[src/rtl/risc_pkg.sv]
// Shared definitions for the RISC controller: sizes, encodings and FSM states.
// Field positions describe the fixed 16-bit instruction layout.
package risc_pkg;

  localparam int DATA_W   = 16;
  localparam int REG_BITS = 3;
  localparam int INSTR_W  = 16;
  localparam int IMM_W    = 8;

  localparam int OPC_LSB = 13;
  localparam int OP_LSB  = 11;
  localparam int RN_LSB  = 8;
  localparam int RD_LSB  = 5;
  localparam int SH_LSB  = 3;
  localparam int RM_LSB  = 0;

  localparam logic [2:0] OPC_MOV = 3'b110;
  localparam logic [2:0] OPC_ALU = 3'b101;

  localparam logic [1:0] OP_MOV_IMM = 2'b10;
  localparam logic [1:0] OP_MOV_REG = 2'b00;
  localparam logic [1:0] OP_ADD     = 2'b00;
  localparam logic [1:0] OP_CMP     = 2'b01;
  localparam logic [1:0] OP_AND     = 2'b10;
  localparam logic [1:0] OP_MVN     = 2'b11;

  typedef enum logic [2:0] {
    WAIT,
    DECODE,
    GETA,
    GETB,
    ALU,
    WREG,
    WIMM
  } state_t;

endpackage

[src/rtl/risc_controller_dec.sv]
// Combinational instruction field extraction and legality check.
// sximm8 is produced here so it is valid in every controller state.
module instr_dec
  import risc_pkg::*;
#(
  parameter int DATA_W   = risc_pkg::DATA_W,
  parameter int REG_BITS = risc_pkg::REG_BITS
) (
  input  logic [INSTR_W-1:0]  ir,
  output logic [2:0]          opcode,
  output logic [1:0]          op,
  output logic [REG_BITS-1:0] rn,
  output logic [REG_BITS-1:0] rd,
  output logic [REG_BITS-1:0] rm,
  output logic [1:0]          sh,
  output logic [DATA_W-1:0]   sximm8,
  output logic                legal
);

  logic is_mov;
  logic is_alu;

  assign opcode = ir[OPC_LSB +: 3];
  assign op     = ir[OP_LSB +: 2];
  assign rn     = ir[RN_LSB +: REG_BITS];
  assign rd     = ir[RD_LSB +: REG_BITS];
  assign rm     = ir[RM_LSB +: REG_BITS];
  assign sh     = ir[SH_LSB +: 2];
  assign sximm8 = {{(DATA_W-IMM_W){ir[IMM_W-1]}},
                   ir[IMM_W-1:0]};

  assign is_mov = (opcode == OPC_MOV) &&
                  ((op == OP_MOV_IMM) ||
                   (op == OP_MOV_REG));
  assign is_alu = (opcode == OPC_ALU);
  assign legal  = is_mov || is_alu;

endmodule

[src/rtl/risc_controller.sv]
// Moore controller: instruction register, state register and output decode
// that walks the regfile/shifter/ALU datapath through one instruction.
module risc_controller
  import risc_pkg::*;
#(
  parameter int DATA_W   = risc_pkg::DATA_W,
  parameter int REG_BITS = risc_pkg::REG_BITS
) (
  input  logic                clk,
  input  logic                reset,
  input  logic                s,
  input  logic [INSTR_W-1:0]  instr,
  output logic [REG_BITS-1:0] readnum,
  output logic [REG_BITS-1:0] writenum,
  output logic                write,
  output logic                vsel,
  output logic [DATA_W-1:0]   sximm8,
  output logic [1:0]          shift,
  output logic [1:0]          aluop,
  output logic                asel,
  output logic                loada,
  output logic                loadb,
  output logic                loadc,
  output logic                loads,
  output logic                w,
  output logic                err
);

  state_t             state;
  state_t             next;
  logic [INSTR_W-1:0] ir;

  logic [2:0]          opcode;
  logic [1:0]          op;
  logic [REG_BITS-1:0] rn;
  logic [REG_BITS-1:0] rd;
  logic [REG_BITS-1:0] rm;
  logic [1:0]          sh;
  logic                legal;

  logic mov_imm;
  logic mov_reg;
  logic is_alu;
  logic is_cmp;

  instr_dec #(
    .DATA_W   (DATA_W),
    .REG_BITS (REG_BITS)
  ) u_dec (
    .ir     (ir),
    .opcode (opcode),
    .op     (op),
    .rn     (rn),
    .rd     (rd),
    .rm     (rm),
    .sh     (sh),
    .sximm8 (sximm8),
    .legal  (legal)
  );

  assign mov_imm = (opcode == OPC_MOV) && (op == OP_MOV_IMM);
  assign mov_reg = (opcode == OPC_MOV) && (op == OP_MOV_REG);
  assign is_alu  = (opcode == OPC_ALU);
  assign is_cmp  = is_alu && (op == OP_CMP);

  always_ff @(posedge clk or posedge reset) begin
    if (reset) begin
      state <= WAIT;
      ir    <= '0;
    end else begin
      state <= next;
      if (state == WAIT && s)
        ir <= instr;
    end
  end

  always_comb begin
    next     = state;
    readnum  = '0;
    writenum = '0;
    write    = 1'b0;
    vsel     = 1'b0;
    shift    = 2'b00;
    aluop    = 2'b00;
    asel     = 1'b0;
    loada    = 1'b0;
    loadb    = 1'b0;
    loadc    = 1'b0;
    loads    = 1'b0;
    w        = 1'b0;
    err      = 1'b0;
    unique case (state)
      WAIT: begin
        w = 1'b1;
        if (s)
          next = DECODE;
      end
      DECODE: begin
        unique case (1'b1)
          !legal: begin
            err  = 1'b1;
            next = WAIT;
          end
          mov_imm: next = WIMM;
          mov_reg: next = GETB;
          default: next = GETA;
        endcase
      end
      GETA: begin
        readnum = rn;
        loada   = 1'b1;
        next    = GETB;
      end
      GETB: begin
        readnum = rm;
        loadb   = 1'b1;
        next    = ALU;
      end
      ALU: begin
        shift = sh;
        aluop = mov_reg ? 2'b00 : op;
        asel  = mov_reg;
        // CMP only updates status; nothing is written back
        if (is_cmp) begin
          loads = 1'b1;
          next  = WAIT;
        end else begin
          loadc = 1'b1;
          loads = is_alu;
          next  = WREG;
        end
      end
      WREG: begin
        writenum = rd;
        write    = 1'b1;
        next     = WAIT;
      end
      WIMM: begin
        writenum = rn;
        vsel     = 1'b1;
        write    = 1'b1;
        next     = WAIT;
      end
      default: next = WAIT;
    endcase
  end

endmodule

[config.mk]
export PLATFORM = asap7
export DESIGN_NAME = risc_controller
export DESIGN_NICKNAME = d
export VERILOG_FILES = /design/src/rtl/risc_pkg.sv /design/src/rtl/risc_controller_dec.sv /design/src/rtl/risc_controller.sv
export SDC_FILE = /design/constraint.sdc
export NUM_CORES = 1
export LEC_CHECK = 0
export BUFFER_PORTS_ARGS = -buffer_cell BUFx2_ASAP7_75t_R
export CELL_PAD_IN_SITES_DETAIL_PLACEMENT = 1
export CELL_PAD_IN_SITES_GLOBAL_PLACEMENT = 1
export CORE_MARGIN = 0.5
export CORE_UTILIZATION = 37
export CORNER = TC
export DETAILED_ROUTE_END_ITERATION = 10
export PLACE_DENSITY = 0.78
export SYNTH_ARGS = -nofsm -noshare
export SYNTH_HDL_FRONTEND = slang
export SYNTH_SLANG_ARGS = --single-unit
[constraint.sdc]
# times in ps, capacitances in fF
create_clock -name clk -period 335 [get_ports clk]
set_clock_uncertainty 15 [all_clocks]
set_input_delay 67 -clock clk [delete_from_list [all_inputs] [get_ports clk]]
set_output_delay 67 -clock clk [all_outputs]
set_load 2 [all_outputs]
==> results.toml, run 1 <==
[timing]
setup_tns_ps = 0
fmax_mhz = 3060
worst_slack_ps = 8.72
hold_violations = 0
min_period_ps = 326
finalSetupViolCount = 0
slew_headroom_pct = 48.1
tightest_slew_ps = 166
rsz0062_at_grt = "no"
period_share_pct = 97.4
drv_slew = 0

[place]
io_buffers = 53
placed_area_um2 = 21.9
place_congestion = 0.480
hpwl_um = 291
place_ws_ps = 54.7

[critical_path]
path_cells = "BUFx3 -> NAND2x1 -> OAI22x1 -> AND2x2 -> BUFx2"
critical_path_class = "reg -> out"
worst_path_max_delay_cell = "DFFASRHQNx1"
cpPeakStageDelay_ps = 67
reg2reg_from = "state[0]"
worst-path-max-fanout = 5
arrival_ps = 244
cp_data_required_time_ps = 253
critical_path.endpoint_type = "output pin"
start_kind = "flop"
r2r-end = "ir[10]"
rr_worst_depth = 5
reg2reg_slack_ps = 67

[logic_synthesis]
async_flop_share_pct = 100
synth_area_leader_cell = "DFFASRHQNx1"
netlist_top_cells_count = "DFFASRHQNx1 (19), OA21x2 (18), BUFx2 (17), INVx1 (15), AO21x1 (14)"
synth_cell_types = 24
synth_top_area_share_pct = 41.1
ys_top_cells_by_area = "DFFASRHQNx1 (41%), OA21x2 (10%), BUFx2 (7.1%)"
synthCells = 134
synth-seq-area-share_pct = 41.1
ys_seq_elements = 19
ys.flop_type = "DFFASRHQNx1"
ys_warn_count = 1
netlist_area_um2 = 17.5
synth.avg_cell_area_um2 = 0.131
yosysMostFrequentCell = "DFFASRHQNx1"

[route]
ant_nets = 0
drt_iter0_drc = 39
via_per_inst = 5.46
wl_per_cell_um = 1.62
routed-via-count = 1315
drt-total-wl_um = 390
drtPass1Iterations = 2
drc = 0

[die]
dieArea_um2 = 62.1
start_util_pct = 38.1
std_cell_rows = 25
io_pins = 54
design.core.area_um2 = 45.9
die_x_um = 7.88
die_h_um = 7.88

[clock_tree]
ctsHtreeMaxLevel = 1
root_buffer = "BUFx2"
cts.clk_slew.worst_paths_ps = 34
cts_inserted_buffers = 3
cts_tree = "built"
insertion_delay_ps = 46
cts_sinks = 19
ctsLongestPathBuffers = 2

[worst_hold_path]
whs_path_depth = 2
hp-class = "in -> reg"
hp-start = "instr[12]"
hold_path_end = "ir[12]"

[global_routing]
grt_use_total_pct = 8.08
grt_pass1_wl_um = 600
grt.overflow.total = 0
grt_pass1_vias = 1374
grt_max_degree = 21

[cells_and_area]
fin_nets = 211
post-route-util_pct = 49.0
final_area_um2 = 22.5
diodes = 0
fillCellCount = 343
area_growth_pct = 28.6
drive_above_1_share_pct = 52.4

[power_and_ir_drop]
leakage_uw = 0.0170
powerDensity_mw_per_mm2 = 18700
ir_worst_vdd_mv = 3.03
power_uw = 421

[run_status]
outcome = "finished clean"

[run]
cap_violations = 0
==> state kept, by name, summed over array words and instances, names as in the netlist <==
name,cells
state,3
ir,16
==> layer usage <==
layer,vias to the layer above,wire (um),track usage [%]
M4,31,27,2.10
M5,0,18,3.31
M3,70,198,17.6
M1,521,-,-
M7,-,0,0
M2,693,146,16.1
M6,0,0,0
==> worst max-delay path, delay by kind of cell (launching register included) <==
family,cells,cell delay (ps)
buffers and inverters,2,50
DFF,1,67
AOI/OAI and AO/OA,1,21
and+or+nand+nor,2,60
==> report_power, final <==
part,total (uW),switching [uW],internal [uW]
Combinational,250,130,120
Clock,32.8,20.6,12.2
Sequential,138,24.9,113
Total,421,176,245
==> final cells by class <==
| class | instances | area, um^2 | share of cell area [%] |
|---|---|---|---|
| repair buffers | 57 | 4.27 | 19.0 |
| tie cells | 19 | 0.831 | 3.69 |
| flip-flops and latches | 19 | 7.20 | 32.0 |
| inverters | 17 | 0.816 | 3.62 |
| multi-input cells | 75 | 7.65 | 34.0 |
| clock buffers | 4 | 0.292 | 1.29 |
| well taps | 50 | 1.46 | 6.47 |
==> per-stage QoR <==
step / hold slack [ps] / cells
global placement: 67.1 / 235
floorplan: 62.0 / 152
finish: 21.6 / 241
CTS: 21.1 / 241
global route: 18.8 / 241
detailed placement: 66.8 / 235
==> cell usage in the layout, fill, tap and decap left out <==
cell type,count
AND2x2,10
AND3x1,6
AND3x4,2
AND5x1,1
AO21x1,14
AO32x1,1
AOI21x1,1
BUFx2,57
BUFx3,3
BUFx6f,1
DFFASRHQNx1,19
INVx1,15
INVx2,1
INVx5,1
NAND2x1,8
NAND2x2,2
NOR2x1,2
NOR3x1,1
OA211x2,4
OA21x2,18
OAI22x1,3
OR3x2,1
OR4x1,1
TIEHIx1,19
==> cells by family (layout without fill, tap and decap cells) <==
| group | count (synthesis) | after routing | synth area share, % |
|---|---|---|---|
| compound gates | 41 | 41 | 24.0 |
| flops | 19 | 19 | 41.1 |
| simple gates | 34 | 34 | 19.4 |
| other cells | 1 | 19 | 0.250 |
| buf+inv | 39 | 78 | 15.2 |
==> repair_timing <==
item,4_1_cts,5_1_grt
setup buffers,2,0
hold buffers,0,0
resized for setup,0,1
endpoints found under the setup margin,2,3
==> worst max path at each step <==
| stage | slack [ps] | from | cells past startpoint | end |
|---|---|---|---|---|
| after global routing | 0.5 | state[0] | 5 | writenum[0] |
| final | 9 | state[1] | 5 | writenum[0] |
| after floorplan | 67 | state[1] | 4 | writenum[0] |
| after global placement | 60 | state[2] | 4 | loadc |
| after detailed placement | 55 | state[2] | 4 | loadc |
| after CTS | 0.2 | state[0] | 5 | writenum[0] |
Power figures use the tool's default switching activity.
==> inputs of run 2 (changes only) <==
--- a/config.mk
+++ b/config.mk
@@ -5,12 +5,14 @@
 export SDC_FILE = /design/constraint.sdc
 export NUM_CORES = 1
 export LEC_CHECK = 0
+export ABC_AREA = 1
 export BUFFER_PORTS_ARGS = -buffer_cell BUFx2_ASAP7_75t_R
 export CELL_PAD_IN_SITES_DETAIL_PLACEMENT = 1
 export CELL_PAD_IN_SITES_GLOBAL_PLACEMENT = 1
 export CORE_MARGIN = 0.5
 export CORE_UTILIZATION = 37
 export CORNER = TC
+export CTS_CLUSTER_SIZE = 24
 export DETAILED_ROUTE_END_ITERATION = 10
 export PLACE_DENSITY = 0.78
 export SYNTH_ARGS = -nofsm -noshare
==> results.toml, run 2 <==
[cells_and_area]
largest_registers = "ir: 16 flops, state: 3 flops"
layout_common_cells = "BUFx2 (57), NOR2x1 (22), INVx1 (21)"
stdcell_count = 249
drive_above_1_share_pct = 40.2
post-route-util_pct = 50.1
layout.area.seq_um2 = 7.20
diodes = 0
fin_nets = 219
fillCellCount = 353
multi_input_area_um2 = 7.52
mostFrequentLayoutCell = "BUFx2"
top_register = "ir"
area_growth_pct = 31.5
largest_register_ffs = 16

[timing]
min_period_ps = 323
fmax_mhz = 3090
tightest_slew_ps = 163
slew_headroom_pct = 49.2
drv_slew = 0
period_share_pct = 96.5
hold_violations = 0
finalSetupViolCount = 0

[power_and_ir_drop]
powerDensity_mw_per_mm2 = 19200
ir_worst_vdd_mv = 2.87
power_uw = 441
leakage_uw = 0.0168

[place]
placed_cells = 236
io_buffers = 53
place_congestion = 0.496
hpwl_um = 291

[route]
via_per_inst = 5.19
wl_per_cell_um = 1.40
drc = 0
ant_nets = 0
drt_iter0_drc = 20
routed-via-count = 1292
drt-total-wl_um = 348
drtPass1Iterations = 2

[clock_tree]
cts_sinks = 19
cts_tree = "built"
cts.clk_slew.worst_paths_ps = 31
root_buffer = "BUFx2"
cts_inserted_buffers = 3
ctsHtreeMaxLevel = 1
insertion_delay_ps = 45
ctsLongestPathBuffers = 2
hold_buffers = 0

[logic_synthesis]
netlist_area_um2 = 17.5
async_flop_share_pct = 100
synth.avg_cell_area_um2 = 0.128
ys_warn_count = 1
synth_top_area_share_pct = 41.1
synth-seq-area-share_pct = 41.1
ys_top_cells_by_area = "DFFASRHQNx1 (41%), AOI21x1 (13%), NOR2x1 (11%)"
synth_cell_types = 17
ys.flop_type = "DFFASRHQNx1"
ys_seq_elements = 19
netlist_top_cells_count = "NOR2x1 (22), INVx1 (21), BUFx2 (20), AOI21x1 (19), DFFASRHQNx1 (19)"
yosysMostFrequentCell = "NOR2x1"
synth_area_leader_cell = "DFFASRHQNx1"
synthCells = 137

[critical_path]
reg2reg_from = "state[0]"
worst-path-max-fanout = 3
rr_worst_depth = 6
arrival_ps = 241
critical_path.endpoint = "err"
r2r-end = "ir[5]"
critical_path_class = "reg -> out"
reg2reg_slack_ps = 71
start_kind = "flop"
critical_path.endpoint_type = "output pin"
startpoint = "ir[15]"
cp_data_required_time_ps = 253

[die]
design.core.area_um2 = 45.9
dieArea_um2 = 62.1
io_pins = 54
start_util_pct = 38.1
die_x_um = 7.88
die_h_um = 7.88
std_cell_rows = 25

[global_routing]
grt.overflow.total = 0
grt_pass1_vias = 1294
grt_use_total_pct = 7.45
grt_max_degree = 33
grt_pass1_wl_um = 559

[worst_hold_path]
hp-class = "in -> reg"

[run_status]
outcome = "finished clean"

[run]
cap_violations = 0
-- run 2: through the flow --
step	TNS (ps)	hold WS [ps]	instance area (um^2)	setup slack (ps)
2_1_floorplan	0	41.0	18.3	73.8
3_3_place_gp	0	43.1	21.9	55.1
3_5_place_dp	0	43.6	21.9	47.1
4_1_cts	0	20.0	22.4	4.77
5_1_grt	-1.53	16.9	23.0	-1.52
6_report	0	21.1	23.0	11.8
-- run 2: report_power, final --
group          switching [uW]  internal, uW  leakage [uW]  total (uW)
clock network            19.4          12.2      0.000273        31.6
logic                     147           115        0.0130         262
registers                30.8           117       0.00351         147
-- run 2: worst min path at each step --
| stage | from | endpoint | depth (start not counted) |
|---|---|---|---|
| after floorplan | ir[0] | ir[0] | 1 |
| after global placement | ir[9] | ir[9] | 1 |
| after detailed placement | ir[7] | ir[7] | 1 |
| after CTS | instr[14] | ir[14] | 3 |
| after global routing | instr[14] | ir[14] | 3 |
| final | instr[11] | ir[11] | 3 |
-- run 2: critical path: stages, from the launching register on --
cell and delay (ps):
DFFASRHQNx1 74, NOR2x1 18, NAND2x1 20, NOR2x1 21, NOR2x1 18, AND2x2 23
BUFx2 20
-- run 2: kinds of logic (layout without fill, tap and decap cells) --
kind of cell | count (synthesis) | count (layout) | share of synthesized area (%)
compound gates | 27 | 27 | 18.5
buf+inv | 44 | 88 | 15.7
simple gates | 46 | 46 | 24.4
other cells | 1 | 19 | 0.250
flops | 19 | 19 | 41.1
-- run 2: cell type report --
cell class / instances / area share (%)
Inverter: 21 / 3.99
Tie cell: 19 / 3.61
Clock buffer: 4 / 1.27
Multi-Input combinational cell: 73 / 32.7
Tap cell: 50 / 6.33
Timing Repair Buffer: 63 / 20.8
Sequential cell: 19 / 31.3
-- run 2: repair_timing --
| item | 4_1_cts | 5_1_grt |
|---|---|---|
| pin swaps | 0 | 1 |
| endpoints found under the hold margin | 0 | 0 |
| endpoints found under the setup margin | 8 | 5 |
| cloned | 0 | 0 |
| gates resized for setup | 0 | 1 |
| setup buffers | 2 | 7 |
-- run 2: metal layers --
| layer | GRT usage (%) | up-vias | wire length, um |
|---|---|---|---|
| M1 | - | 512 | - |
| M2 | 14.5 | 658 | 111 |
| M3 | 16.1 | 78 | 185 |
| M4 | 1.33 | 44 | 20 |
| M5 | 4.19 | 0 | 31 |
| M6 | 0 | 0 | 0 |
| M7 | 0 | - | 0 |
==> inputs of run 3 (changes only) <==
--- a/config.mk
+++ b/config.mk
@@ -15,6 +15,8 @@
 export CTS_CLUSTER_SIZE = 24
 export DETAILED_ROUTE_END_ITERATION = 10
 export PLACE_DENSITY = 0.78
+export RECOVER_POWER = 25
+export SLEW_MARGIN = 20
 export SYNTH_ARGS = -nofsm -noshare
 export SYNTH_HDL_FRONTEND = slang
 export SYNTH_SLANG_ARGS = --single-unit
==> constraint.sdc (replaced) <==
# times in ps, capacitances in fF
create_clock -name clk -period 340 [get_ports clk]
set_clock_uncertainty 15 [all_clocks]
set_input_delay 68 -clock clk [delete_from_list [all_inputs] [get_ports clk]]
set_output_delay 68 -clock clk [all_outputs]
set_load 2 [all_outputs]
==> results.toml, run 3 (synthesis gave the netlist of run 2 again) <==
[power_and_ir_drop]
power_uw = 427
leakage_uw = 0.0163
powerDensity_mw_per_mm2 = 18800
ir_worst_vdd_mv = 2.57

[cells_and_area]
final_area_um2 = 22.7
largest_registers = "ir: 16 flops, state: 3 flops"
top_register = "ir"
layout_common_cells = "BUFx2 (57), NOR2x1 (22), INVx1 (21)"
diodes = 0
fin_nets = 216
area_growth_pct = 29.9
largest_register_ffs = 16
drive_above_1_share_pct = 38.8
mostFrequentLayoutCell = "BUFx2"
post-route-util_pct = 49.5

[clock_tree]
cts_sinks = 19
cts_tree = "built"
post_cts_resized = 0
ctsHtreeMaxLevel = 1
cts_inserted_buffers = 3
root_buffer = "BUFx2"
insertion_delay_ps = 45
cts.clk_slew.worst_paths_ps = 32
ctsLongestPathBuffers = 2

[timing]
drv_slew = 0
fmax_mhz = 3040
period_share_pct = 96.6
slew_headroom_pct = 49.6
hold_violations = 0
rsz0062_at_grt = "no"
fin_hold_ws_ps = 21.3
setup_tns_ps = 0
finalSetupViolCount = 0
min_period_ps = 328
tightest_slew_ps = 161

[place]
hpwl_um = 287
place_congestion = 0.496
placed_area_um2 = 21.9
io_buffers = 53

[critical_path]
worst-path-max-fanout = 6
cp_data_required_time_ps = 257
reg2reg_from = "state[0]"
start_kind = "flop"
critical_path_class = "reg -> out"
r2r-end = "ir[5]"
arrival_ps = 245
rr_worst_depth = 6
critical_path.endpoint_type = "output pin"
reg2reg_slack_ps = 75

[route]
drtPass1Iterations = 2
drc = 0
drt-total-wl_um = 334
routed-via-count = 1261
via_per_inst = 5.13
drt_iter0_drc = 15
ant_nets = 0
wl_per_cell_um = 1.36

[die]
design.core.area_um2 = 45.9
start_util_pct = 38.1
die_x_um = 7.88
std_cell_rows = 25
dieArea_um2 = 62.1
die_h_um = 7.88
io_pins = 54

[worst_hold_path]
whs_path_depth = 3
hp-class = "in -> reg"
hold_path_end = "ir[0]"
hp-start = "instr[0]"

[run_status]
outcome = "finished clean"

[run]
cap_violations = 0

[global_routing]
grt_use_total_pct = 7.06
grt_pass1_wl_um = 534
grt_max_degree = 33
grt_pass1_vias = 1294
grt.overflow.total = 0
-- run 3: what timing repair did --
item,in CTS,in global routing
hold buffers,0,0
endpoints found under the hold margin,0,0
setup buffers,1,5
endpoints found under the setup margin,6,5
-- run 3: worst max-delay path: stages, from the launching register on --
cell	delay [ps]
DFFASRHQNx1	82
INVx1	26
AND3x1	44
AO22x1	28
BUFx2	21
-- run 3: worst max path at each step --
| stage | depth (start not counted) | to | startpoint | slack, ps |
|---|---|---|---|---|
| floorplan | 5 | loadc | state[2] | 78 |
| global placement | 5 | loadc | state[2] | 59 |
| detailed placement | 5 | loadc | state[2] | 53 |
| CTS | 6 | err | ir[14] | 3 |
| global route | 4 | readnum[1] | state[1] | 0.5 |
| finish | 4 | readnum[0] | state[1] | 12 |
-- run 3: layout make-up --
| class | instances | area [um^2] |
|---|---|---|
| tie | 19 | 0.831 |
| fill | 344 | 23.2 |
| clock buffer | 4 | 0.292 |
| timing repair buffer | 60 | 4.53 |
| tap | 50 | 1.46 |
| inverter | 21 | 0.919 |
| sequential | 19 | 7.20 |
| multi-input combinational | 73 | 7.51 |
-- run 3: report_power, final --
| part | internal [uW] | leakage [uW] | switching (uW) |
|---|---|---|---|
| clock network | 12.0 | 0.000273 | 19.4 |
| logic | 108 | 0.0125 | 141 |
| registers | 115 | 0.00351 | 32.1 |
-- run 3: metal layers --
metal,GRT usage [%],wire (um)
M2,13.4,108
M3,15.3,178
M4,1.61,20
M5,3.83,26
M6,0,0
M7,0,0
-- run 3: per-stage QoR --
step / instances / worst slack, ps
finish: 246 / 11.5
global route: 246 / 0.475
CTS: 241 / 3.29
detailed placement: 236 / 52.9
global placement: 236 / 59.1
floorplan: 155 / 77.8
